==> src/rtl/jtag_tap_responder.sv <==
// Purpose: JTAG TAP target that answers IR scans with a fixed pattern and DR scans with a PC value or bypass bit.
// Latency: tap_state settles within 4 clk of a tck pin rise; tdo settles within 3 clk of a tck pin fall.
// Backpressure: none; the tck/tms/tdi pins are always sampled, and tck high/low must each last >= 3 clk.
//
// Ports:
//   clk, reset       system clock, asynchronous active-high reset
//   tck, tms, tdi    JTAG pins from the initiator (asynchronous to clk)
//   pc_value         word loaded into the DR shift register in Capture-DR under PC_OPCODE
//   tdo              JTAG data out, driven on tck falling edges
//   ir_value         current (updated) instruction register
//   dr_value         last DR word latched at Update-DR under PC_OPCODE
//   dr_update        one-clk pulse when dr_value is written
//   tap_state        current TAP state (0 = Test-Logic-Reset ... 15 = Update-IR)
module jtag_tap_responder #(
  parameter int                  IR_WIDTH   = 8,
  parameter int                  DR_WIDTH   = 16,
  parameter logic [IR_WIDTH-1:0] PC_OPCODE  = 8'h84,
  parameter logic [IR_WIDTH-1:0] IR_CAPTURE = 8'h89
) (
  input  logic                clk,
  input  logic                reset,
  input  logic                tck,
  input  logic                tms,
  input  logic                tdi,
  input  logic [DR_WIDTH-1:0] pc_value,
  output logic                tdo,
  output logic [IR_WIDTH-1:0] ir_value,
  output logic [DR_WIDTH-1:0] dr_value,
  output logic                dr_update,
  output logic [3:0]          tap_state
);

  typedef enum logic [3:0] {
    TLR        = 4'd0,
    RTI        = 4'd1,
    SELECT_DR  = 4'd2,
    CAPTURE_DR = 4'd3,
    SHIFT_DR   = 4'd4,
    EXIT1_DR   = 4'd5,
    PAUSE_DR   = 4'd6,
    EXIT2_DR   = 4'd7,
    UPDATE_DR  = 4'd8,
    SELECT_IR  = 4'd9,
    CAPTURE_IR = 4'd10,
    SHIFT_IR   = 4'd11,
    EXIT1_IR   = 4'd12,
    PAUSE_IR   = 4'd13,
    EXIT2_IR   = 4'd14,
    UPDATE_IR  = 4'd15
  } tap_state_t;

  // Pin synchronizers. tms/tdi are taken from stage 2 so they line up with
  // the stage-2 tck used for edge detection.
  logic tck_s1, tck_s2, tck_s3;
  logic tms_s1, tms_s2;
  logic tdi_s1, tdi_s2;

  always_ff @(posedge clk or posedge reset) begin
    if (reset) begin
      tck_s1 <= 1'b0;
      tck_s2 <= 1'b0;
      tck_s3 <= 1'b0;
      tms_s1 <= 1'b0;
      tms_s2 <= 1'b0;
      tdi_s1 <= 1'b0;
      tdi_s2 <= 1'b0;
    end else begin
      tck_s1 <= tck;
      tck_s2 <= tck_s1;
      tck_s3 <= tck_s2;
      tms_s1 <= tms;
      tms_s2 <= tms_s1;
      tdi_s1 <= tdi;
      tdi_s2 <= tdi_s1;
    end
  end

  logic tck_rise;
  logic tck_fall;
  assign tck_rise = tck_s2 & ~tck_s3;
  assign tck_fall = ~tck_s2 & tck_s3;

  function automatic tap_state_t next_state(input tap_state_t s, input logic m);
    case (s)
      TLR:        return m ? TLR       : RTI;
      RTI:        return m ? SELECT_DR : RTI;
      SELECT_DR:  return m ? SELECT_IR : CAPTURE_DR;
      CAPTURE_DR: return m ? EXIT1_DR  : SHIFT_DR;
      SHIFT_DR:   return m ? EXIT1_DR  : SHIFT_DR;
      EXIT1_DR:   return m ? UPDATE_DR : PAUSE_DR;
      PAUSE_DR:   return m ? EXIT2_DR  : PAUSE_DR;
      EXIT2_DR:   return m ? UPDATE_DR : SHIFT_DR;
      UPDATE_DR:  return m ? SELECT_DR : RTI;
      SELECT_IR:  return m ? TLR       : CAPTURE_IR;
      CAPTURE_IR: return m ? EXIT1_IR  : SHIFT_IR;
      SHIFT_IR:   return m ? EXIT1_IR  : SHIFT_IR;
      EXIT1_IR:   return m ? UPDATE_IR : PAUSE_IR;
      PAUSE_IR:   return m ? EXIT2_IR  : PAUSE_IR;
      EXIT2_IR:   return m ? UPDATE_IR : SHIFT_IR;
      UPDATE_IR:  return m ? SELECT_DR : RTI;
      default:    return TLR;
    endcase
  endfunction

  tap_state_t           state_q;
  logic [IR_WIDTH-1:0]  ir_shift;
  logic [DR_WIDTH-1:0]  dr_shift;
  logic                 bypass_q;
  logic                 pc_sel;

  // The DR path is chosen by the already-updated instruction, not ir_shift.
  assign pc_sel    = (ir_value == PC_OPCODE);
  assign tap_state = state_q;

  always_ff @(posedge clk or posedge reset) begin
    if (reset) begin
      state_q   <= TLR;
      ir_shift  <= '0;
      dr_shift  <= '0;
      bypass_q  <= 1'b0;
      ir_value  <= '1;
      dr_value  <= '0;
      dr_update <= 1'b0;
      tdo       <= 1'b0;
    end else begin
      dr_update <= 1'b0;
      if (tck_rise) begin
        // Actions belong to the state being left on this tck rise.
        case (state_q)
          TLR:        ir_value <= '1;
          CAPTURE_IR: ir_shift <= IR_CAPTURE;
          SHIFT_IR:   ir_shift <= {ir_shift[IR_WIDTH-2:0], tdi_s2};
          CAPTURE_DR: begin
            if (pc_sel) dr_shift <= pc_value;
            else        bypass_q <= 1'b0;
          end
          SHIFT_DR: begin
            if (pc_sel) dr_shift <= {dr_shift[DR_WIDTH-2:0], tdi_s2};
            else        bypass_q <= tdi_s2;
          end
          UPDATE_IR:  ir_value <= ir_shift;
          UPDATE_DR: begin
            if (pc_sel) begin
              dr_value  <= dr_shift;
              dr_update <= 1'b1;
            end
          end
          default: ;
        endcase
        state_q <= next_state(state_q, tms_s2);
      end else if (tck_fall) begin
        // tdo follows the shift register MSB on the falling edge so the
        // initiator sees a stable bit at its next rising edge.
        if (state_q == SHIFT_IR) begin
          tdo <= ir_shift[IR_WIDTH-1];
        end else if (state_q == SHIFT_DR) begin
          tdo <= pc_sel ? dr_shift[DR_WIDTH-1] : bypass_q;
        end
      end
    end
  end

endmodule

==> config.mk <==
export PLATFORM = asap7
export DESIGN_NAME = jtag_tap_responder
export DESIGN_NICKNAME = d
export VERILOG_FILES = /design/src/rtl/jtag_tap_responder.sv
export SDC_FILE = /design/constraint.sdc
export NUM_CORES = 1
export LEC_CHECK = 0
export BUFFER_PORTS_ARGS = -buffer_cell BUFx2_ASAP7_75t_R
export CAP_MARGIN = 40
export CORE_MARGIN = 3
export CORE_UTILIZATION = 41
export CORNER = TC
export DETAILED_ROUTE_END_ITERATION = 7
export GPL_ROUTABILITY_DRIVEN = 0
export PLACE_DENSITY = 0.65
export SLEW_MARGIN = 10
export SYNTH_ARGS = -nofsm -noshare
export SYNTH_HDL_FRONTEND = slang
export SYNTH_SLANG_ARGS = --single-unit
export TNS_END_PERCENT = 5
==> constraint.sdc <==
# times in ps, capacitances in fF
create_clock -name clk -period 430 [get_ports clk]
set_clock_uncertainty 20 [all_clocks]
set_input_delay 86 -clock clk [delete_from_list [all_inputs] [get_ports clk]]
set_output_delay 86 -clock clk [all_outputs]
set_load 5 [all_outputs]
## Word level (Yosys, flattened, before mapping)

Index checks and enable logic that the tools add are counted.

| word-level totals | value |
|---|---|
| bits in registers | 62 |
| input bits | 21 |
| output and inout bits | 30 |
| word-level logic and storage cells | 81 |

| cells by class | value |
|---|---|
| equal/unequal tests | 20 |
| mux-type cells | 27 |
| bitwise operators | 5 |
| reductions and logical operators | 14 |

Operator list:

| cell | number |
|---|---|
| $pmux 4 s12 | 1 |
| $eq 4x4->1 const B | 8 |
| $mux 16 | 2 |
| $pmux 16 s2 | 1 |
| $pmux 8 s2 | 2 |
| $eq 4x3->1 const B | 4 |
| $mux 4 | 4 |
| $mux 1 | 11 |
| $eq 4x2->1 const B | 2 |
| $eq 8x8->1 const B | 1 |
| $ne 2x2->1 const B | 4 |
| $reduce_and 4->1 | 2 |
| $reduce_bool 2->1 | 4 |
| $mux 2 | 3 |
| $mux 3 | 2 |
| $reduce_and 3->1 | 2 |
| $eq 4x1->1 const B | 1 |
| $logic_not 4->1 | 1 |
| $reduce_and 2->1 | 2 |
| $reduce_or 2->1 | 2 |
| $not 1->1 | 3 |
| $reduce_or 3->1 | 1 |
| $and 1x1->1 | 2 |
| $pmux 1 s2 | 1 |

## Depth between registers and ports, before layout

Gate-level depths: netlist of the first run.

| logic depth | value |
|---|---|
| depth after elaboration | 4 |
| depth in mapped cells | 8 |
| mapped depth without buffers | 5 |

## Worst setup path after synthesis of the first run

No wires, ideal clock.

| timing path | value |
|---|---|
| kind | register to register |
| start | register state_q[1] (netlist: tap_state[1]) |
| end | register dr_shift[1] |
| setup time | 24.6 ps |
| data arrival time | 241.9 ps |
| required time | 385.4 ps |
| path slack | 143.5 ps |
| cell stages (with the launch flop) | 8 |
| buffers on the path | 2 |
| period minus slack after synthesis | 286.5 ps |
| cell sequence | DFFASRHQNx1 > INVx2 > AND3x1 > OA211x2 > BUFx6f > NAND2x2 > BUFx12f > AOI21x1 |

| between the ends | value |
|---|---|
| cells in the longest elaborated chain, start to end | 3 |

Ends and longest elaborated chain:

| item | RTL line | RTL |
|---|---|---|
| start: declaration | 105 | `tap_state_t state_q;` |
| start signal: assignment | 150 | `state_q <= next_state(state_q, tms_s2);` |
| $eq 4x2->1 / $eq 4x3->1 (equally long branches) | 129 | `case (state_q)` |
| $ne 2x2->1 (no source line) / $reduce_bool 2->1 (equally long branches) | n/a |  |
| $reduce_and 4->1 (no source line) | n/a |  |
| end signal: assignment | 134 | `if (pc_sel) dr_shift <= pc_value;` |
| end signal: assignment | 138 | `if (pc_sel) dr_shift <= {dr_shift[DR_WIDTH-2:0], tdi_s2};` |
| end: declaration | 107 | `logic [DR_WIDTH-1:0] dr_shift;` |

Parallel ways exist; a longest one is shown, timed or not.
A chain may end at the register's enable or synchronous reset.

## Final worst setup path of the first run

| timing path | value |
|---|---|
| start | register state_q[0] (netlist: tap_state[0]) |
| end | register dr_shift[0] |

The elaborated chain is that of the path after synthesis.

==> results.md, run 1 <==
- Worst Hold Class: input port to register
- Crit path from: tap_state[0]
- # rows: 38
- Post-Syn Area: 46.54 sq um
- Fin. Hold Viols: 0
- Post_cts resized: 0
- Routed WL: 933 um
- Setup TNS: 0 ps
- Final period utilization: 0.8369
- Seq/Total Area, Yosys: 0.5050
- Grt total ovfl: 0
- Fin. max-slew vios: 0
- Clock Path Buffers: 2
- Hold Slack: 17.47 ps
- Fin crit period: 359.9 ps
- # hold bufs at CTS: 3
- CTS clk-pin slew, worst paths: 32 ps
- # DRC: 0
- First-pass GRT wire length: 1489 um
- Number of max-cap violations: 0
- Sequential cell area: 23.50 sq um
- Die area: 277.4 sq um
- Syn Area/Cell: 0.1526 sq um
- Mapped Cells: 305
- Die Span X: 16.65 um
- Cts bufs inserted: 9
- Distinct cells, synth: 31
- Drt wl/cell: 1.877 um
- Port Buf Inserts: 50
- RR Startpoint: tap_state[0]
- Startpoint types: register
- R2r endpoint: dr_shift[0]
- Synth top area cells: DFFASRHQNx1 51%, NAND2x1 6.8%, AOI21x1 6.0%
- VDD IR max: 2619 uV
- ANT nets after route: 0
- Fmax: 2.779 GHz
- Slowest stage cell, crit path: DFFASRHQNx1
- Setup violations, final: 0
- Worst-path fanout max: 31
- Hpwl dp: 684.8 um
- Most frequent cell after synthesis: DFFASRHQNx1
- Sequential Power Share: 0.368
- DR iter-0 viols: 58
- Initial core utilization: 0.4286
- Worst Path Required: 451 ps
- Share of layout cells above drive strength 1: 0.3112
- Most frequent CP cell: BUFx3
- Most common flop cell mapped by yosys: DFFASRHQNx1
- Hold Path Origin: tdi
- Root buffer cell: BUFx2
- First drt pass iteration count: 4
- Worst-Margin Slew: 126.3 ps
- Clock group share of total power: 0.254
- Core Region: 108.6 sq um
- Relative slew slack: 0.6054
- Area growth syn-to-layout: 18.39%
- Net switching power: 0.0001968 W
- Crit path DAT: 381 ps
- Multi-input gate area: 18.82 sq um
- Synth Register Bits: 62
- WHS Path Cells: 2
- Reg2reg path depth: 7
- Number of global-route vias before repair: 2833
- Htree depth: 3
- Sw frac: 0.3932
- Largest net degree at the start of global routing: 39
- Vias: 3146
- Critical Path End Type: register
- WS Path Type: register to register
- Syn. warnings: 1
- CTS tree: done
- Internal Power: 0.0003037 W
- CP max stage delay: 108 ps
- Die height: 16.65 um
- GR Util All Layers: 0.04100
- Gate power share: 0.377
- Most frequent cells after synthesis: 62 x DFFASRHQNx1, 36 x NAND2x1, 32 x INVx1
- Crit-path cells: BUFx3, NAND2x1, OR3x1, BUFx3, OR2x2, AND4x1, AOI21x1
- Endpoint, Worst Hold: tdi_s1
- Diodes inserted: 0
- CTS sink cnt: 62
- Setup repair after global routing missed its margin: no
- Area share of the largest cell type after synthesis: 0.5050
- Pleak: 41.21 nW
- Ys async rst share: 1.000
- Via/cell ratio: 6.330
- Leading area contributor after synthesis: DFFASRHQNx1
- R2r setup slk: 70 ps
- Boundary Pins: 51
- P per Cell Area: 9084 nW/um^2
- Fill count: 583
- Post CTS Setup Buffer Count: 0
- Nets: 438
- Status: complete, no violations
- Worst-Skew Late Latency: 63 ps
==> logic make-up (layout without fill, tap and decap cells) <==
kind of cell           after synthesis  count (layout)  share of synthesized area
other                                1              62                  0.0009398
AO/OA/AOI/OAI                       79              79                     0.1914
AND/OR/NAND/NOR                    107             107                     0.2130
buffers and inverters               56             111                    0.08960
flip-flops                          62              62                     0.5050
==> per-stage QoR <==
step	total power (W)	setup WS [ps]	util	instance area, sq um	instances
after global routing	0.0005206	60.22	0.5074	55.10	497
after CTS	0.0005043	73.77	0.5074	55.10	497
final	0.0005005	70.14	0.5074	55.10	497
after floorplan	0.0003469	74.33	-	49.21	366
after global placement	0.0003769	81.42	0.4897	53.17	479
after detailed placement	0.0003782	78.30	0.4897	53.17	479
==> critical path, delay by kind of cell, from the launching register on <==
family	cells	cell delay, ps
DFF	1	108
and+or+nand+nor	4	105
buffers and inverters	2	86
AOI/OAI and AO/OA	1	12
==> state kept, by name, summed over array words and instances (netlist names) <==
name	cells
tap_state	4
ir_shift	8
bypass_q	1
tdo	1
tdi_s2	1
tck_s1	1
tck_s3	1
ir_value	8
dr_shift	16
tms_s1	1
tms_s2	1
tck_s2	1
tdi_s1	1
dr_value	16
dr_update	1
==> per-layer routing <==
metal / share of wire / wire length [um] / track usage
M2: 0.39 / 366 / 0.09294
M3: 0.46 / 428 / 0.07041
M4: 0.10 / 94 / 0.02127
M5: 0.046 / 43 / 0.01764
M6: 0 / 0 / 0
M7: 0 / 0 / 0
==> area by class of cell <==
| type | instances | area share |
|---|---|---|
| sequential | 62 | 0.4266 |
| multi-input combinational | 186 | 0.3416 |
| timing repair buffer | 59 | 0.07965 |
| tie | 62 | 0.04922 |
| tap | 76 | 0.04022 |
| inverter | 37 | 0.03175 |
| clock buffer | 14 | 0.02937 |
| clock inverter | 1 | 0.001588 |
==> worst max path at each step <==
stage | to | slack [ps] | depth (start not counted)
after CTS | dr_shift[4] | 74 | 7
after global routing | dr_shift[0] | 60 | 7
final | dr_shift[0] | 70 | 7
after detailed placement | dr_shift[5] | 78 | 7
after floorplan | ir_value[0] | 74 | 1
after global placement | dr_shift[0] | 81 | 7
==> layout by cell type, fill, tap and decap left out, drive strengths merged <==
| master | Yosys | layout |
|---|---|---|
| AO22 | 1 | 1 |
| INV | 37 | 38 |
| AND5 | 1 | 1 |
| OA21 | 22 | 22 |
| DFFASRHQN | 62 | 62 |
| BUF | 19 | 73 |
| OR4 | 5 | 5 |
| AO32 | 2 | 2 |
| OR2 | 16 | 16 |
| OR3 | 6 | 6 |
| OAI21 | 7 | 7 |
| AND4 | 19 | 19 |
| AO21 | 10 | 10 |
| AND2 | 8 | 8 |
| NAND2 | 37 | 37 |
| AOI22 | 8 | 8 |
| OA211 | 4 | 4 |
| NOR2 | 3 | 3 |
| AND3 | 12 | 12 |
| TIEHI | 1 | 62 |
| AOI211 | 1 | 1 |
| AOI21 | 24 | 24 |
==> power by group through the flow <==
stage                     Sequential (W)  Clock, W  Combinational, W
after floorplan                 0.000182         0          0.000165
after global placement          0.000189         0          0.000188
after detailed placement        0.000189         0          0.000189
after CTS                       0.000185  0.000130          0.000190
after global routing            0.000186  0.000135          0.000199
final                           0.000184  0.000127          0.000189
No activity file was read; power rests on OpenSTA's default activity.
==> run 2, diff against run 1 <==
--- a/config.mk
+++ b/config.mk
@@ -5,6 +5,7 @@
 export SDC_FILE = /design/constraint.sdc
 export NUM_CORES = 1
 export LEC_CHECK = 0
+export ABC_AREA = 1
 export BUFFER_PORTS_ARGS = -buffer_cell BUFx2_ASAP7_75t_R
 export CAP_MARGIN = 40
 export CORE_MARGIN = 3
==> constraint.sdc (replaced) <==
# times in ps, capacitances in fF
create_clock -name clk -period 335 [get_ports clk]
set_clock_uncertainty 20 [all_clocks]
set_input_delay 67 -clock clk [delete_from_list [all_inputs] [get_ports clk]]
set_output_delay 67 -clock clk [all_outputs]
set_load 5 [all_outputs]
==> run 2 against run 1 <==
Compared with the run above: die area is 4.3% higher; global-route usage hardly changed; clock power is 31% higher; cell count is 13% higher; first-iteration DRC count is 28% higher; critical path type is now register to output pin.
==> results.md, run 2 <==
- CTS clk-pin slew, worst paths: 21 ps
- Worst-path fanout max: 10
- First drt pass iteration count: 3
- GR Util All Layers: 0.04109
- Status: complete, no violations
- Root buffer cell: BUFx4
- Die area: 289.2 sq um
- Area share of the largest cell type after synthesis: 0.4731
- Placed Area: 58.07 sq um
- Post CTS Setup Buffer Count: 0
- Final period utilization: 0.9631
- Routed WL: 937 um
- Design area: 60.38 sq um
- Seq/Total Area, Yosys: 0.4731
- Nets: 502
- Reg2reg path depth: 6
- Most frequent cell after synthesis: DFFASRHQNx1
- M2 wire length: 382 um
- Most frequent cells in the layout: 62 x DFFASRHQNx1, 62 x TIEHIx1, 61 x OAI21x1
- Port Buf Inserts: 50
- Largest net degree at the start of global routing: 36
- Vias: 3293
- CTS tree: done
- Fin crit period: 322.6 ps
- Area growth syn-to-layout: 21.54%
- WL M3: 416 um
- Syn. warnings: 1
- Post-Syn Area: 49.67 sq um
- Synth top area cells: DFFASRHQNx1 47%, OAI21x1 14%, NAND2x1 6.0%
- VDD IR max: 3725 uV
- Worst Path Required: 248 ps
- Worst-Margin Slew: 106.4 ps
- Number of global-route vias before repair: 3048
- Die height: 17.01 um
- Number of max-cap violations: 0
- Startpoint types: register
- R2r endpoint: ir_shift[7]
- Share of layout cells above drive strength 1: 0.2449
- Most frequent cells after synthesis: 62 x DFFASRHQNx1, 61 x OAI21x1, 56 x INVx1
- Fmax: 3.099 GHz
- Fin. max-slew vios: 0
- Hpwl dp: 746.8 um
- CP max stage delay: 76 ps
- Final worst setup slack: 12.36 ps
- Via/cell ratio: 5.839
- Crit path DAT: 236 ps
- R2r setup slk: 32 ps
- Initial core utilization: 0.4303
- Setup violations, final: 0
- # rows: 39
- Core Region: 115.4 sq um
- WS Path Type: register to output pin
- Worst-Skew Late Latency: 61 ps
- Syn Area/Cell: 0.1403 sq um
- Ys async rst share: 1.000
- Pleak: 44.10 nW
- Leading area contributor after synthesis: DFFASRHQNx1
- Worst Hold Class: input port to async pin
- Htree depth: 3
- Slowest stage cell, crit path: DFFASRHQNx1
- Synth Register Bits: 62
- P per Cell Area: 13090 nW/um^2
- DR iter-0 viols: 74
- Relative slew slack: 0.6676
- Critical Path End Type: output pin
- Cts bufs inserted: 9
- First-pass GRT wire length: 1518 um
- Boundary Pins: 51
- ANT nets after route: 0
- Biggest registers after layout: dr_shift: 16 flops, dr_value: 16 flops
- Clock Path Buffers: 2
- Routed wl M4: 87 um
- RR Startpoint: tap_state[3]
- Setup repair after global routing missed its margin: no
- CTS sink cnt: 62
- Diodes inserted: 0
- Mapped Cells: 354
- Most common flop cell mapped by yosys: DFFASRHQNx1
- # DRC: 0
- Setup TNS: 0 ps
- Distinct cells, synth: 26
- DP Worst Slack: 35.48 ps
- Drt wl/cell: 1.661 um
- Crit-path cells: BUFx3, INVx2, BUFx2
- Hold Slack: 17.38 ps
- Die Span X: 17.01 um
- Fin. Hold Viols: 0
- Grt total ovfl: 0
==> run 2: cell count changes after synthesis, moves of 8 or more <==
cell | previous run | this run
INVx1 | 32 | 56
AOI22x1 | 8 | 0
NOR2x1 | 3 | 34
OR2x2 | 16 | 1
AND4x1 | 19 | 6
OAI21x1 | 7 | 61
OA21x2 | 22 | 8
==> run 2: worst max-delay path by stage <==
stage / cells past startpoint / from / slack, ps / end
after floorplan: 9 / tap_state[2] / 36 / dr_shift[10]
after global placement: 6 / tap_state[3] / 42 / ir_shift[7]
after detailed placement: 6 / tap_state[3] / 35 / ir_shift[7]
after CTS: 3 / tap_state[0] / 10 / tap_state[0]
after global routing: 3 / tap_state[0] / 1 / tap_state[0]
final: 3 / tap_state[0] / 12 / tap_state[0]
==> run 2: critical path, delay by kind of cell (launching register included) <==
family / cells / cell delay [ps]
buf+inv: 3 / 95
flops: 1 / 76
==> run 2: stage by stage <==
stage | power, W | utilization | std cells
after floorplan | 0.0005632 | - | 415
after global placement | 0.0006287 | 0.5031 | 541
after detailed placement | 0.0006302 | 0.5031 | 541
after CTS | 0.0007973 | 0.5212 | 561
after global routing | 0.0008245 | 0.5231 | 564
final | 0.0007901 | 0.5231 | 564
==> run 2: cell type report <==
type                       instances  area [sq um]
inverter                          63         2.916
clock inverter                     2        0.1458
tie                               62         2.712
timing repair buffer              72         5.584
multi-input combinational        211         21.59
fill                             640         55.05
clock buffer                      14         1.648
sequential                        62         23.50
tap                               78         2.274
==> run 2: cells by family (layout without fill, tap and decap cells) <==
family	Yosys count	after routing	share of synthesized area
other cells	1	62	0.0008805
simple gates	102	102	0.1902
flops	62	62	0.4731
buf+inv	80	151	0.09128
compound gates	109	109	0.2445
==> run 2: timing repair <==
item,4_1_cts,5_1_grt
gates resized for setup,0,0
hold buffers,4,3
setup endpoints to repair,0,0
hold endpoints to repair,10,3
==> run 2: power by group <==
group	switching [W]	internal (W)
clock network	0.0000764	0.0000910
logic	0.000221	0.000123
registers	0.0000434	0.000236
total	0.000341	0.000449
==> run 2: layer usage <==
metal,share of wire,GRT usage,up-vias
M1,-,-,1312
M2,0.41,0.09471,1787
M3,0.44,0.07243,154
M4,0.093,0.01664,40
M5,0.053,0.01856,0
M6,0,0,0
M7,0,0,-
==> run 3, diff against run 2 <==
--- a/config.mk
+++ b/config.mk
@@ -14,6 +14,7 @@
 export DETAILED_ROUTE_END_ITERATION = 7
 export GPL_ROUTABILITY_DRIVEN = 0
 export PLACE_DENSITY = 0.65
+export RECOVER_POWER = 25
 export SLEW_MARGIN = 10
 export SYNTH_ARGS = -nofsm -noshare
 export SYNTH_HDL_FRONTEND = slang
==> run 3 against run 2 <==
Compared with the run above: combinational power barely moved; via count up 0.46%; largest cell class unchanged; sequential power about the same; sequential share of layout area about the same; setup slack about the same; utilization is 0.063 points lower; largest power group unchanged; critical path depth stayed put; cell count unchanged; design area down 0.12%; clock power about the same.
==> results.md, run 3 (synthesis gave the netlist of run 2 again) <==
- Status: complete, no violations
- Fmax: 3.099 GHz
- RR Startpoint: tap_state[3]
- Endpoint, Worst Hold: tms_s1
- Post_cts resized: 0
- Fill count: 641
- CTS clk-pin slew, worst paths: 20 ps
- Die area: 289.2 sq um
- R2r setup slk: 32 ps
- ANT nets after route: 0
- DP Worst Slack: 35.48 ps
- Worst-Margin Slew: 153.4 ps
- Clock group share of total power: 0.212
- Final worst setup slack: 12.35 ps
- Design area: 60.30 sq um
- Pleak: 43.95 nW
- Sequential Power Share: 0.353
- P per Cell Area: 13100 nW/um^2
- WL M3: 419 um
- Fin crit period: 322.6 ps
- VDD IR max: 3727 uV
- Relative slew slack: 0.5206
- R2r endpoint: ir_shift[7]
- Grt total ovfl: 0
- Port Buf Inserts: 50
- Drt wl/cell: 1.667 um
- CTS tree: done
- Biggest registers after layout: dr_shift: 16 flops, dr_value: 16 flops
- Critical Path End Type: output pin
- # DRC: 0
- Final period utilization: 0.9631
- DR iter-0 viols: 58
- Via/cell ratio: 5.865
- Post CTS Setup Buffer Count: 0
- Setup repair after global routing missed its margin: no
- # hold bufs at CTS: 4
- Crit path DAT: 236 ps
- Fin. Hold Viols: 0
- Die Span X: 17.01 um
- WS Path Type: register to output pin
- Core Region: 115.4 sq um
- Nets: 502
- Initial core utilization: 0.4303
- First drt pass iteration count: 3
- Worst-Skew Late Latency: 61 ps
- Diodes inserted: 0
- Internal Power: 0.0004492 W
- Clock Path Buffers: 2
- Routed wl M4: 89 um
- Share of layout cells above drive strength 1: 0.2407
- Most frequent cells in the layout: 62 x DFFASRHQNx1, 62 x TIEHIx1, 61 x OAI21x1, 61 x BUFx2, 57 x INVx1
- Area growth syn-to-layout: 21.40%
- Number of global-route vias before repair: 3048
- Setup violations, final: 0
- Fin. max-slew vios: 0
- Largest net degree at the start of global routing: 36
- Root buffer cell: BUFx4
- # rows: 39
- Number of max-cap violations: 0
- CTS sink cnt: 62
- WHS Path Cells: 3
- Routed WL: 940 um
- Worst Hold Class: input port to register
- Hpwl dp: 746.8 um
- Sw frac: 0.4312
- Worst Path Required: 248 ps
- First-pass GRT wire length: 1518 um
- Power, Total: 0.0007898 W
- Boundary Pins: 51
- Cts bufs inserted: 9
- Vias: 3308
- Reg2reg path depth: 6
- Gate power share: 0.435
- Htree depth: 3
- M2 wire length: 380 um
- Placed Area: 58.07 sq um
- GR Util All Layers: 0.04109
- Setup TNS: 0 ps
- Die height: 17.01 um
- Worst-path fanout max: 10
- Net switching power: 0.0003406 W
- Startpoint types: register
- Hold Path Origin: tms
[run 3: changes by cell type in the layout (fill, tap and decap cells not counted)]
cell   before  now
BUFx2      59   61
BUFx3      13   11
INVx1      55   57
INVx2       6    5
INVx3       3    2
[run 3: final cells by class]
type	instances	area, sq um	area share
clock buffers	14	1.648	0.02732
clock inverters	2	0.1458	0.002418
inverters	63	2.872	0.04763
multi-input cells	211	21.59	0.3581
flip-flops and latches	62	23.50	0.3897
well taps	78	2.274	0.03772
tie cells	62	2.712	0.04497
repair buffers	72	5.555	0.09212
[run 3: worst max path at each step]
| stage | startpoint | endpoint | slack (ps) | cells after the start |
|---|---|---|---|---|
| after floorplan | tap_state[2] | dr_shift[10] | 36 | 9 |
| after global placement | tap_state[3] | ir_shift[7] | 42 | 6 |
| after detailed placement | tap_state[3] | ir_shift[7] | 35 | 6 |
| after CTS | tap_state[0] | tap_state[0] | 10 | 3 |
| after global routing | tap_state[0] | tap_state[0] | 1 | 3 |
| final | tap_state[0] | tap_state[0] | 12 | 3 |
[run 3: per-stage QoR]
step                hold WS [ps]  instances  utilization
floorplan                  26.63        415            -
detailed placement         27.31        541       0.5031
finish                     19.15        564       0.5224
global placement           26.98        541       0.5031
global route               14.46        564       0.5224
CTS                      0.05131        561       0.5212
[run 3: critical path, cell delays in order (launching register included)]
cell and delay [ps]:
DFFASRHQNx1 76, BUFx3 39, INVx2 23, BUFx2 33
[run 3: layer usage]
layer | GRT usage | vias up | share of wire
M6 | 0 | 0 | 0
M3 | 0.07243 | 156 | 0.45
M2 | 0.09471 | 1800 | 0.40
M4 | 0.01664 | 40 | 0.095
M7 | 0 | - | 0
M5 | 0.01856 | 0 | 0.053
M1 | - | 1312 | -
[run 3: power by group through the flow]
| stage | clock network, W | logic (W) | registers [W] |
|---|---|---|---|
| 2_1_floorplan | 0 | 0.000290 | 0.000273 |
| 3_3_place_gp | 0 | 0.000345 | 0.000284 |
| 4_1_cts | 0.000171 | 0.000347 | 0.000279 |
| 3_5_place_dp | 0 | 0.000346 | 0.000285 |
| 6_report | 0.000167 | 0.000344 | 0.000279 |
| 5_1_grt | 0.000178 | 0.000364 | 0.000282 |
